$ cat config.mk
export PLATFORM = ihp-sg13g2
export DESIGN_NAME = sigma_delta_dac
export DESIGN_NICKNAME = d
export VERILOG_FILES = /design/src/rtl/sigma_delta_dac.sv
export SDC_FILE = /design/constraint.sdc
export NUM_CORES = 1
export LEC_CHECK = 0
export BUFFER_PORTS_ARGS = -buffer_cell sg13g2_buf_4
export CELL_PAD_IN_SITES_DETAIL_PLACEMENT = 1
export CELL_PAD_IN_SITES_GLOBAL_PLACEMENT = 1
export CORE_UTILIZATION = 53
export DETAILED_ROUTE_END_ITERATION = 8
export PLACE_DENSITY_LB_ADDON = 0.15
export RECOVER_POWER = 50
export SLEW_MARGIN = 40
export SYNTH_ARGS = -nofsm -noshare
export SYNTH_HDL_FRONTEND = slang
export SYNTH_SLANG_ARGS = --single-unit
export TNS_END_PERCENT = 20
$ cat constraint.sdc
create_clock -name clk -period 3 [get_ports clk]
set_input_delay 0.75 -clock clk [delete_from_list [all_inputs] [get_ports clk]]
set_output_delay 0.75 -clock clk [all_outputs]
set_load 0.03 [all_outputs]
$ cat src/rtl/sigma_delta_dac.sv
// First-order single-bit sigma-delta DAC with a one-deep sample holding register.
// Define SIGMA_DELTA_DAC_DITHER_EN to add LFSR carry-in dither to the modulator.
module sigma_delta_dac #(
  parameter int OVERSAMPLE_RATE = 256,
  parameter int DAC_BITLEN      = 16,
  parameter bit SIGNED_INPUT    = 1'b0
) (
  input  logic                  clk,
  input  logic                  rst,
  input  logic [DAC_BITLEN-1:0] dac_input,
  input  logic                  dac_valid,
  output logic                  dac_ready,
  output logic                  dac_output,
  output logic                  dac_underrun
);
  localparam int PW = $clog2(OVERSAMPLE_RATE);
  localparam logic [DAC_BITLEN-1:0] MIDSCALE   = {1'b1, {(DAC_BITLEN-1){1'b0}}};
  localparam logic [DAC_BITLEN-1:0] IN_FLIP    = SIGNED_INPUT ? MIDSCALE : '0;
  localparam logic [PW-1:0]         LAST_PHASE = PW'(OVERSAMPLE_RATE - 1);

  typedef struct packed {
    logic                  full;
    logic [DAC_BITLEN-1:0] data;
  } hold_t;

  logic [PW-1:0]         phase;
  hold_t                 hold;
  logic [DAC_BITLEN-1:0] active;
  logic [DAC_BITLEN:0]   acc;
  logic                  run;
  logic [DAC_BITLEN-1:0] sample;
  logic                  hs;
  logic                  boundary;
  logic                  cin;
  logic [DAC_BITLEN:0]   acc_sum;

  // Signed samples become offset binary on capture so the modulator is unipolar.
  assign sample     = dac_input ^ IN_FLIP;
  assign dac_ready  = run & ~hold.full;
  assign hs         = dac_valid & dac_ready;
  assign boundary   = (phase == LAST_PHASE);
  assign acc_sum    = {1'b0, acc[DAC_BITLEN-1:0]} + {1'b0, active} + {{DAC_BITLEN{1'b0}}, cin};
  assign dac_output = acc[DAC_BITLEN];

  always_ff @(posedge clk) begin
    if (!rst) begin
      phase        <= '0;
      hold         <= '0;
      active       <= MIDSCALE;
      acc          <= '0;
      run          <= 1'b0;
      dac_underrun <= 1'b0;
    end else begin
      run          <= 1'b1;
      phase        <= phase + PW'(1);
      acc          <= acc_sum;
      dac_underrun <= 1'b0;
      if (boundary) begin
        if (hold.full) begin
          active    <= hold.data;
          hold.full <= 1'b0;
        end else if (hs) begin
          active <= sample;
        end else begin
          dac_underrun <= 1'b1;
        end
      end else if (hs) begin
        hold <= '{full: 1'b1, data: sample};
      end
    end
  end

`ifdef SIGMA_DELTA_DAC_DITHER_EN
  // Maximal-length x^16+x^14+x^13+x^11+1; nonzero seed keeps it out of the lock-up state.
  logic [15:0] lfsr;
  always_ff @(posedge clk) begin
    if (!rst) lfsr <= 16'hACE1;
    else      lfsr <= {lfsr[14:0], lfsr[15] ^ lfsr[13] ^ lfsr[12] ^ lfsr[10]};
  end
  assign cin = lfsr[0];
`else
  assign cin = 1'b0;
`endif

endmodule

Word level (Yosys, flattened, before mapping)
Cells that the tools add are included.
{"block": "word_totals", "reg_bits": 60, "latchBits": 0, "ram_bits": 0, "romBits": 0, "input_bits": 19, "output_inout_bits": 3, "elab_cells": 24, "mem_count": 0}
{"block": "op_classes", "addsub": 2, "multipliers": 0, "div_mod_pow": 0, "order_cmp": 0, "n_eq_ne": 1, "shifts": 0, "n_mux": 4, "bitwise": 5, "n_reduce_logical": 5}
{"operator": "$mux W16", "count": 2}
{"operator": "$add A16 B16 Y17", "count": 1}
{"operator": "$add A8 B1 Y8 const B", "count": 1}
{"operator": "$eq A8 B8 Y1 const B", "count": 1}
{"operator": "$reduce_and A2 Y1", "count": 2}
{"operator": "$not A1 Y1", "count": 3}
{"operator": "$reduce_or A3 Y1", "count": 1}
{"operator": "$and A1 B1 Y1", "count": 2}
{"operator": "$mux W1", "count": 2}
{"operator": "$reduce_bool A2 Y1", "count": 1}
{"operator": "$reduce_or A2 Y1", "count": 1}

Logic depth before layout (Yosys ltp)
Gate-level depths: netlist of the first run.
{"block": "depth", "depth_word": 5, "ltp_mapped": 11, "mapped_depth_nobuf": 10}

Worst setup path before layout of the first run
No wires, ideal clock.
{"block": "synth_timing", "path_type": "register to output", "startpoint": "reg hold[16] (netlist bit)", "endpoint": "out dac_ready", "arrival_ns": 0.764, "t_required_ns": 2.250, "path_slack_ns": 1.486, "path_stages_with_launch": 4, "n_path_buf": 2, "cell_sequence": "dfrbpq_1 > buf_1 > buf_1 > nor2b_1"}
{"block": "synth_via", "elab_chain_len": 2}
{"item": "start: declaration", "line": "27", "text": "hold_t hold;"}
{"item": "start signal: assignment", "line": "68", "text": "hold <= '{full: 1'b1, data: sample};"}
{"item": "$not A1 Y1", "line": "39", "text": "assign dac_ready = run & ~hold.full;"}
{"item": "$and A1 B1 Y1", "line": "39"}
{"item": "end: declaration", "line": "12", "text": "output logic dac_ready,"}
No other way between the ends.

Final worst setup path of the first run
{"block": "layout_timing", "startpoint": "reg active[1]", "endpoint": "reg acc[14]"}
{"block": "layout_via", "elab_chain_len": 1}
{"item": "start: declaration", "line": "28", "text": "logic [DAC_BITLEN-1:0] active;"}
{"item": "start signal: assignment", "line": "60", "text": "active <= hold.data;"}
{"item": "start signal: assignment", "line": "63", "text": "active <= sample;"}
{"item": "$add A16 B16 Y17", "line": "42", "text": "assign acc_sum = {1'b0, acc[DAC_BITLEN-1:0]} + {1'b0, active} + {{DAC_BITLEN{1'b0}}, cin};"}
{"item": "end signal: assignment", "line": "56", "text": "acc <= acc_sum;"}
{"item": "end: declaration", "line": "29", "text": "logic [DAC_BITLEN:0] acc;"}
No other way between the ends.
A chain may end at the register's enable or synchronous reset.

==> impl_metrics.yaml, run 1 <==
floorplanning:
  dieArea_sq_um: 19700
  die_w_um: 140.4
  std_cell_rows: 27
  num_io_pins: 22
  initial_utilization_pct: 55.08
  n_tap_cell: 0
  die_h_um: 140.4
  coreArea_sq_um: 10680
sta:
  rsz0062_at_grt: "false"
  finalHoldViolations: 0
  finalCritPeriodShare_pct: 67.34
  worstMarginPinSlew_ns: 0.5552
  finalWorstPathRequiredPeriod_ns: 2.020
  holdWs_ns: 0.3214
  drv_fanout: 1
  drv_slew: 0
  fin_ws_ns: 0.9797
  slew_headroom_pct: 77.86
  clock_skew_ns: 0.005639
  max_freq_mhz: 495.0
  setup_violations: 0
  tns_ns: 0
routing:
  first_iter_violations: 137
  routedWlPerCell_um: 22.14
  drt_wl_total_um: 9940
  wl_metal4_um: 109
  dr.pass1.iters: 4
  viasPerCell: 5.601
  wl_metal3_um: 4187
  postRouteAntennaNets: 0
  num_vias: 2515
  drt-metal2-wl_um: 5643
  drc: 0
synth:
  synthTopCellsByArea: "dfrbpq_1, mux2_1, xnor2_1"
  synth_top_area_cell: "dfrbpq_1"
  ys_warn_count: 1
  ys_seq_area_share_pct: 49.97
  yosys_register_bits: 60
  netlist_area_sq_um: 5882
  synth.top_cell.area_share_pct: 49.97
  synth_ff_type: "dfrbpq_1"
  syn_area_per_cell_sq_um: 17.05
  synthCells: 345
  synth_cell_type_count: 28
global_route:
  overflow: 0
  first_global_vias: 2758
  grt_max_degree: 17
  grt_usage_pct: 7.641
  grt_antenna_before_repair: 0
  grt_pass1_wl_um: 16830
finish:
  final_cell_mix: "dfrbpq_1, tiehi, nor2_1"
  drive_gt1_share_pct: 8.686
  area_growth_pct: 18.94
  n_antenna_cell: 0
  final_util_pct: 65.51
  nets: 466
critical_path:
  required_ns: 3.21
  arrival_ns: 2.23
  worstPathMaxFanout: 7
  criticalPathCategory: "reg -> reg"
  startpoint_type: "flop"
  end_kind: "flop"
power:
  pwr-share-comb_pct: 4.8
  internal_power_mw: 1.546
  p_total_mw: 1.822
  seqPwrFrac_pct: 60.7
  pwr-share-clk_pct: 34.5
  max-vdd-ir-drop_v: 0.003826
  p_leak_nw: 219.3
  switching_share_pct: 15.11
  powerDensity_nw_per_um2: 260.4
  p_sw_mw: 0.2752
clock_network:
  postCtsSetupRepairBufs: 0
  cts.repair.resized: 0
  clock-sinks: 60
  cts_tree: "built"
  numCtsBuffers: 17
  clk_pin_slew_worst_paths_ns: 0.03
  cts_buffer_depth: 2
  cts_hold_buf: 0
  root_buffer: "buf_4"
  htreeDepth: 4
  clk_latency_ns: 0.33
hold_path:
  hold_path_class: "reg -> reg"
outcome:
  violations: "fanout limit"
  status: "finished, violations left"
placement:
  gp_congestion: 0.4897
  numPortBuffers: 21
  place_hpwl_um: 7313
  post-place-ws_ns: 1.015
run:
  drv_cap: 0
-- critical path: stages (launching register included) --
cell and delay [ns]:
dfrbpq_1 0.22, a22oi_1 0.11, nor2_1 0.08, a221oi_1 0.47, a21oi_2 0.18, a21oi_1 0.15, o21ai_1 0.15, a22oi_1 0.20
nand2_1 0.09, a21o_1 0.13, mux2_1 0.13
-- through the flow --
step / std cells / instance area, sq um
floorplan: 404 / 6310
global placement: 428 / 6608
detailed placement: 428 / 6608
CTS: 449 / 7022
global route: 449 / 6996
finish: 449 / 6996
-- cell families (layout without fill, tap and decap cells) --
logic type             after synthesis  count (layout)  share of synthesized area (%)
multiplexers                        30              30                          9.254
XOR/XNOR                            34              34                          8.390
flip-flops                          60              60                          49.97
AO/OA/AOI/OAI                       41              41                          7.152
other                                1              60                         0.1234
buffers and inverters               27              72                          3.455
AND/OR/NAND/NOR                    152             152                          21.65
-- layout make-up --
type	instances	area [sq um]
Fill cell	688	3683
Timing Repair Buffer	39	413.7
Clock inverter	4	21.77
Multi-Input combinational cell	257	2729
Clock buffer	17	391.9
Tie cell	60	435.5
Inverter	12	65.32
Sequential cell	60	2939
-- registers in the layout (all words and copies together), names as in the netlist --
signal	count
run	1
active	16
hold	17
phase	8
acc	17
dac_underrun	1
-- Yosys cell counts (7+ instances only) --
cell type,instances
nor2_1,50
inv_1,12
dfrbpq_1,60
nand2_1,21
nor3_1,31
buf_1,10
and2_1,28
a21oi_1,13
xor2_1,7
xnor2_1,27
o21ai_1,13
mux2_1,30
a22oi_1,7
-- worst paths after layout --
kind         startpoint  endpoint  slack, ns  cells after the start
max           active[1]   acc[14]       0.98                     10
min            phase[0]  phase[0]       0.32                      1
max reg2reg   active[1]   acc[14]       0.98                     10
min reg2reg    phase[0]  phase[0]       0.32                      1
-- power by group through the flow --
stage	Clock [mW]	Sequential, mW	Combinational (mW)
2_1_floorplan	0	1.11	0.0574
5_1_grt	0.682	1.11	0.0958
3_5_place_dp	0	1.12	0.0847
4_1_cts	0.643	1.11	0.0866
3_3_place_gp	0	1.11	0.0834
6_report	0.629	1.11	0.0865
-- metal layers --
| metal | vias up | part of all wire [%] | GRT usage, % |
|---|---|---|---|
| Metal1 | 1354 | - | - |
| Metal2 | 1132 | 57 | 20.24 |
| Metal3 | 29 | 42 | 11.39 |
| Metal4 | 0 | 1.1 | 0 |
| Metal5 | - | 0 | 0 |
Note: power is estimated with default switching activity, not from simulation.
==> inputs of run 2 (changes only) <==
--- a/config.mk
+++ b/config.mk
@@ -8,7 +8,7 @@
 export BUFFER_PORTS_ARGS = -buffer_cell sg13g2_buf_4
 export CELL_PAD_IN_SITES_DETAIL_PLACEMENT = 1
 export CELL_PAD_IN_SITES_GLOBAL_PLACEMENT = 1
-export CORE_UTILIZATION = 53
+export CORE_UTILIZATION = 49
 export DETAILED_ROUTE_END_ITERATION = 8
 export PLACE_DENSITY_LB_ADDON = 0.15
 export RECOVER_POWER = 50
==> constraint.sdc (replaced) <==
create_clock -name clk -period 2.1 [get_ports clk]
set_input_delay 0.525 -clock clk [delete_from_list [all_inputs] [get_ports clk]]
set_output_delay 0.525 -clock clk [all_outputs]
set_load 0.03 [all_outputs]
==> impl_metrics.yaml, run 2 (synthesis gave the netlist of run 1 again) <==
outcome:
  status: "finished, violations left"
  violations: "fanout limit"
routing:
  dr.pass1.iters: 4
  first_iter_violations: 124
  drt-metal2-wl_um: 5155
  postRouteAntennaNets: 0
  viasPerCell: 5.583
  num_vias: 2518
  wl_metal3_um: 4390
  routedWlPerCell_um: 21.62
  drt_wl_total_um: 9751
  wl_metal4_um: 204
  drc: 0
power:
  max-vdd-ir-drop_v: 0.002910
  p_leak_nw: 272.8
  internal_power_mw: 2.209
  pwr-share-clk_pct: 34.8
  pwr-share-comb_pct: 4.7
  p_sw_mw: 0.3987
  powerDensity_nw_per_um2: 372.5
  p_total_mw: 2.608
  switching_share_pct: 15.29
  seqPwrFrac_pct: 60.5
finish:
  area_growth_pct: 19.03
  final_cell_mix: "dfrbpq_1, tiehi, nor2_1"
  fillers: 758
  top_regs: "acc: 17 flops, hold: 17 flops, active: 16 flops"
  n_antenna_cell: 0
  instances_no_fill: 451
  drive_gt1_share_pct: 8.647
  nets: 468
  final_util_pct: 60.71
sta:
  max_freq_mhz: 526.6
  holdWs_ns: 0.3013
  finalCritPeriodShare_pct: 90.43
  slew_headroom_pct: 89.13
  tns_ns: 0
  setup_violations: 0
  finalWorstPathRequiredPeriod_ns: 1.899
  finalHoldViolations: 0
  drv_fanout: 1
  rsz0062_at_grt: "false"
  worstMarginPinSlew_ns: 0.2725
  clock_skew_ns: 0.003924
  drv_slew: 0
clock_network:
  clk_latency_ns: 0.33
  root_buffer: "buf_4"
  cts_tree: "built"
  cts.repair.resized: 0
  cts_buffer_depth: 2
  clock-sinks: 60
  htreeDepth: 4
  clk_pin_slew_worst_paths_ns: 0.03
  numCtsBuffers: 17
  postCtsSetupRepairBufs: 0
  cts_hold_buf: 0
global_route:
  first_global_vias: 2752
  grt_usage_pct: 6.828
  grt_pass1_wl_um: 16160
  grt_max_degree: 17
  grt_antenna_before_repair: 0
  overflow: 0
critical_path:
  crit_path_start: "phase[0]"
  r2r_end: "hold[3]"
  cpMaxStageDelayCell: "or2_1"
  endpoint: "hold[3]"
  crit_family: "simple AND/OR/NAND/NOR gates"
  worstPathMaxFanout: 8
  crit_chain: "nand3_1, nor2_1, and2_1, nand3_1, or2_1, nand4_1, buf_1, buf_1, mux2_1, and2_1"
  regToRegSetupSlack_ns: 0.20
  criticalPathCategory: "reg -> reg"
  required_ns: 2.32
  arrival_ns: 2.12
  reg2reg_depth: 10
  end_kind: "flop"
  cp.depth: 10
  critPathBufInv: 2
  slowest_delay_ns: 0.23
  reg2reg_from: "phase[0]"
  startpoint_type: "flop"
placement:
  place_hpwl_um: 7542
  numPortBuffers: 21
  dp.cells: 430
  gp_congestion: 0.5078
hold_path:
  hold_path_class: "reg -> reg"
  holdPathStages: 1
floorplanning:
  n_tap_cell: 0
  initial_utilization_pct: 51.01
  coreArea_sq_um: 11530
  die_h_um: 144.6
  num_io_pins: 22
  die_w_um: 144.6
  std_cell_rows: 28
  dieArea_sq_um: 20900
run:
  drv_cap: 0
run 2: routing by layer:
metal	part of all wire, %	vias to the layer above	global-route usage (%)
Metal1	-	1353	-
Metal2	53	1117	17.20
Metal3	45	48	10.88
Metal4	2.1	0	0
Metal5	0	-	0
run 2: worst min-delay path by stage:
stage | startpoint | end
floorplan | phase[0] | phase[0]
global placement | phase[0] | phase[0]
detailed placement | phase[0] | phase[0]
CTS | phase[0] | phase[0]
global route | phase[0] | phase[0]
finish | phase[0] | phase[0]
run 2: power by group through the flow:
stage	clock (mW)	combinational, mW	sequential, mW
floorplan	0	0.0819	1.59
global placement	0	0.120	1.59
detailed placement	0	0.122	1.59
CTS	0.928	0.123	1.58
global route	0.977	0.136	1.58
finish	0.908	0.122	1.58
run 2: stage by stage:
step / setup slack (ns) / cell area (sq um)
after floorplan: 0.6043 / 6310
after global placement: 0.2779 / 6624
after detailed placement: 0.1871 / 6624
after CTS: 0.1869 / 7038
after global routing: 0.02739 / 7002
final: 0.2009 / 7002
run 2: area by class of cell:
type                            count  area (sq um)  share of cell area, %
Multi-Input combinational cell    257          2725                  38.92
Inverter                           12         65.32                 0.9329
Tie cell                           60         435.5                  6.219
Clock inverter                      4         21.77                 0.3110
Clock buffer                       17         391.9                  5.597
Sequential cell                    60          2939                  41.98
Timing Repair Buffer               41         422.8                  6.038
==> inputs of run 3 (changes only) <==
--- a/config.mk
+++ b/config.mk
@@ -5,10 +5,11 @@
 export SDC_FILE = /design/constraint.sdc
 export NUM_CORES = 1
 export LEC_CHECK = 0
+export ABC_AREA = 1
 export BUFFER_PORTS_ARGS = -buffer_cell sg13g2_buf_4
 export CELL_PAD_IN_SITES_DETAIL_PLACEMENT = 1
 export CELL_PAD_IN_SITES_GLOBAL_PLACEMENT = 1
-export CORE_UTILIZATION = 49
+export CORE_UTILIZATION = 47
 export DETAILED_ROUTE_END_ITERATION = 8
 export PLACE_DENSITY_LB_ADDON = 0.15
 export RECOVER_POWER = 50
==> impl_metrics.yaml, run 3 <==
outcome:
  status: "finished, violations left"
  violations: "fanout limit"
critical_path:
  worstPathMaxFanout: 8
  arrival_ns: 2.03
  end_kind: "flop"
  criticalPathCategory: "reg -> reg"
  startpoint_type: "flop"
  required_ns: 2.30
routing:
  wl_metal3_um: 3686
  dr.pass1.iters: 4
  drt-metal2-wl_um: 5632
  wl_metal4_um: 92
  first_iter_violations: 135
  routedWlPerCell_um: 19.52
  drt_wl_total_um: 9410
  drc: 0
  postRouteAntennaNets: 0
  num_vias: 2502
  viasPerCell: 5.191
clock_network:
  cts_buffer_depth: 2
  htreeDepth: 4
  cts.repair.resized: 0
  numCtsBuffers: 17
  cts_hold_buf: 0
  postCtsSetupRepairBufs: 0
  root_buffer: "buf_4"
  clk_pin_slew_worst_paths_ns: 0.03
  clk_latency_ns: 0.33
  cts_tree: "built"
  clock-sinks: 60
placement:
  post-place-ws_ns: 0.2595
  place_hpwl_um: 7199
  gp_congestion: 0.4569
  numPortBuffers: 21
  dp.cells: 461
sta:
  rsz0062_at_grt: "false"
  fin_ws_ns: 0.2656
  tns_ns: 0
  slew_headroom_pct: 87.79
  drv_slew: 0
  holdWs_ns: 0.2815
  finalCritPeriodShare_pct: 87.35
  worstMarginPinSlew_ns: 0.3061
  finalHoldViolations: 0
  finalWorstPathRequiredPeriod_ns: 1.834
  clock_skew_ns: 0.004297
  drv_fanout: 1
  setup_violations: 0
  max_freq_mhz: 545.1
synth:
  synth_top_area_cell: "dfrbpq_1"
  synth_common_cells: "dfrbpq_1, a21oi_1, nand2_1"
  yosysMostFrequentCell: "dfrbpq_1"
  synthTopCellsByArea: "dfrbpq_1, a21oi_1, nand2_1"
  synth.top_cell.area_share_pct: 53.06
  ys_seq_area_share_pct: 53.06
  synth_cell_type_count: 22
  netlist_area_sq_um: 5539
  synthCells: 378
  synth_ff_type: "dfrbpq_1"
  syn_area_per_cell_sq_um: 14.65
  yosys_register_bits: 60
  ys_warn_count: 1
global_route:
  grt_usage_pct: 6.912
  overflow: 0
  grt_antenna_before_repair: 0
  first_global_vias: 2720
  grt_pass1_wl_um: 16010
  grt_max_degree: 17
finish:
  ff_latch_area_sq_um: 2939
  final_cell_mix: "dfrbpq_1, tiehi, a21oi_1"
  instances_no_fill: 482
  n_antenna_cell: 0
  drive_gt1_share_pct: 8.091
  area_growth_pct: 20.11
  fillers: 828
  nets: 499
  top_regs: "acc: 17 flops, hold: 17 flops, active: 16 flops"
  multi_input_area_sq_um: 2195
floorplanning:
  coreArea_sq_um: 11430
  initial_utilization_pct: 48.46
  n_tap_cell: 0
  die_w_um: 143.6
  die_h_um: 143.6
  num_io_pins: 22
  dieArea_sq_um: 20610
  std_cell_rows: 28
power:
  p_total_mw: 2.605
  max-vdd-ir-drop_v: 0.008669
  p_leak_nw: 275.2
  powerDensity_nw_per_um2: 391.5
run:
  drv_cap: 0
hold_path:
  hold_path_class: "reg -> reg"
==> run 3: cell types whose count changed in the layout (fill, tap and decap cells not counted), sizes merged, moves of 25 or more <==
cell,delta
mux2,-30
a21oi,+45
and2,-25
inv,+35
xnor2,-27
nand2,+40
o21ai,+25
==> run 3: report_power, final <==
part	internal, mW	switching, mW
Combinational	0.0419	0.0706
Sequential	1.58	0.00919
Clock	0.578	0.328
==> run 3: cell type report <==
cell class	instances	share of cell area, %
Inverter	47	3.845
Clock buffer	17	5.890
Sequential cell	60	44.18
Timing Repair Buffer	40	6.218
Tie cell	60	6.545
Clock inverter	4	0.3272
Multi-Input combinational cell	254	33.00
==> run 3: worst max-delay path, stage by stage (launching register included) <==
cell      delay (ns)
dfrbpq_1        0.20
nand2_1         0.05
inv_1           0.06
nand2_1         0.05
inv_1           0.06
nand2_1         0.06
inv_1           0.06
nand2_1         0.06
inv_1           0.06
nand2_1         0.05
inv_1           0.07
nand2_1         0.09
nor2_1          0.07
inv_1           0.07
nand2_1         0.09
buf_1           0.20
buf_1           0.22
o21ai_1         0.10
a21oi_1         0.08
==> run 3: kinds of logic (layout without fill, tap and decap cells) <==
| group | Yosys count | after routing | share of synthesized area, % |
|---|---|---|---|
| and+or+nand+nor | 152 | 152 | 22.70 |
| AOI/OAI and AO/OA | 98 | 98 | 16.15 |
| buffers and inverters | 63 | 108 | 6.911 |
| DFF | 60 | 60 | 53.06 |
| xor gates and xnor gates | 4 | 4 | 1.048 |
| other | 1 | 60 | 0.1310 |
==> run 3: routing by layer <==
metal	global-route usage (%)	share of wire, %
Metal5	0	0
Metal4	0	0.98
Metal3	9.886	39
Metal2	18.81	60
==> run 3: path summary, 6_finish.rpt <==
kind | startpoint | slack [ns] | endpoint | cells past startpoint
worst max-delay path | phase[0] | 0.27 | hold[0] | 18
worst min register to register | phase[0] | 0.28 | phase[0] | 1
worst max register to register | phase[0] | 0.27 | hold[0] | 18
worst min-delay path | phase[0] | 0.28 | phase[0] | 1
==> run 3: per-stage QoR <==
stage	utilization, %	cell area, sq um
2_1_floorplan	-	5968
3_3_place_gp	54.98	6285
3_5_place_dp	54.98	6285
4_1_cts	58.60	6699
5_1_grt	58.21	6653
6_report	58.21	6653
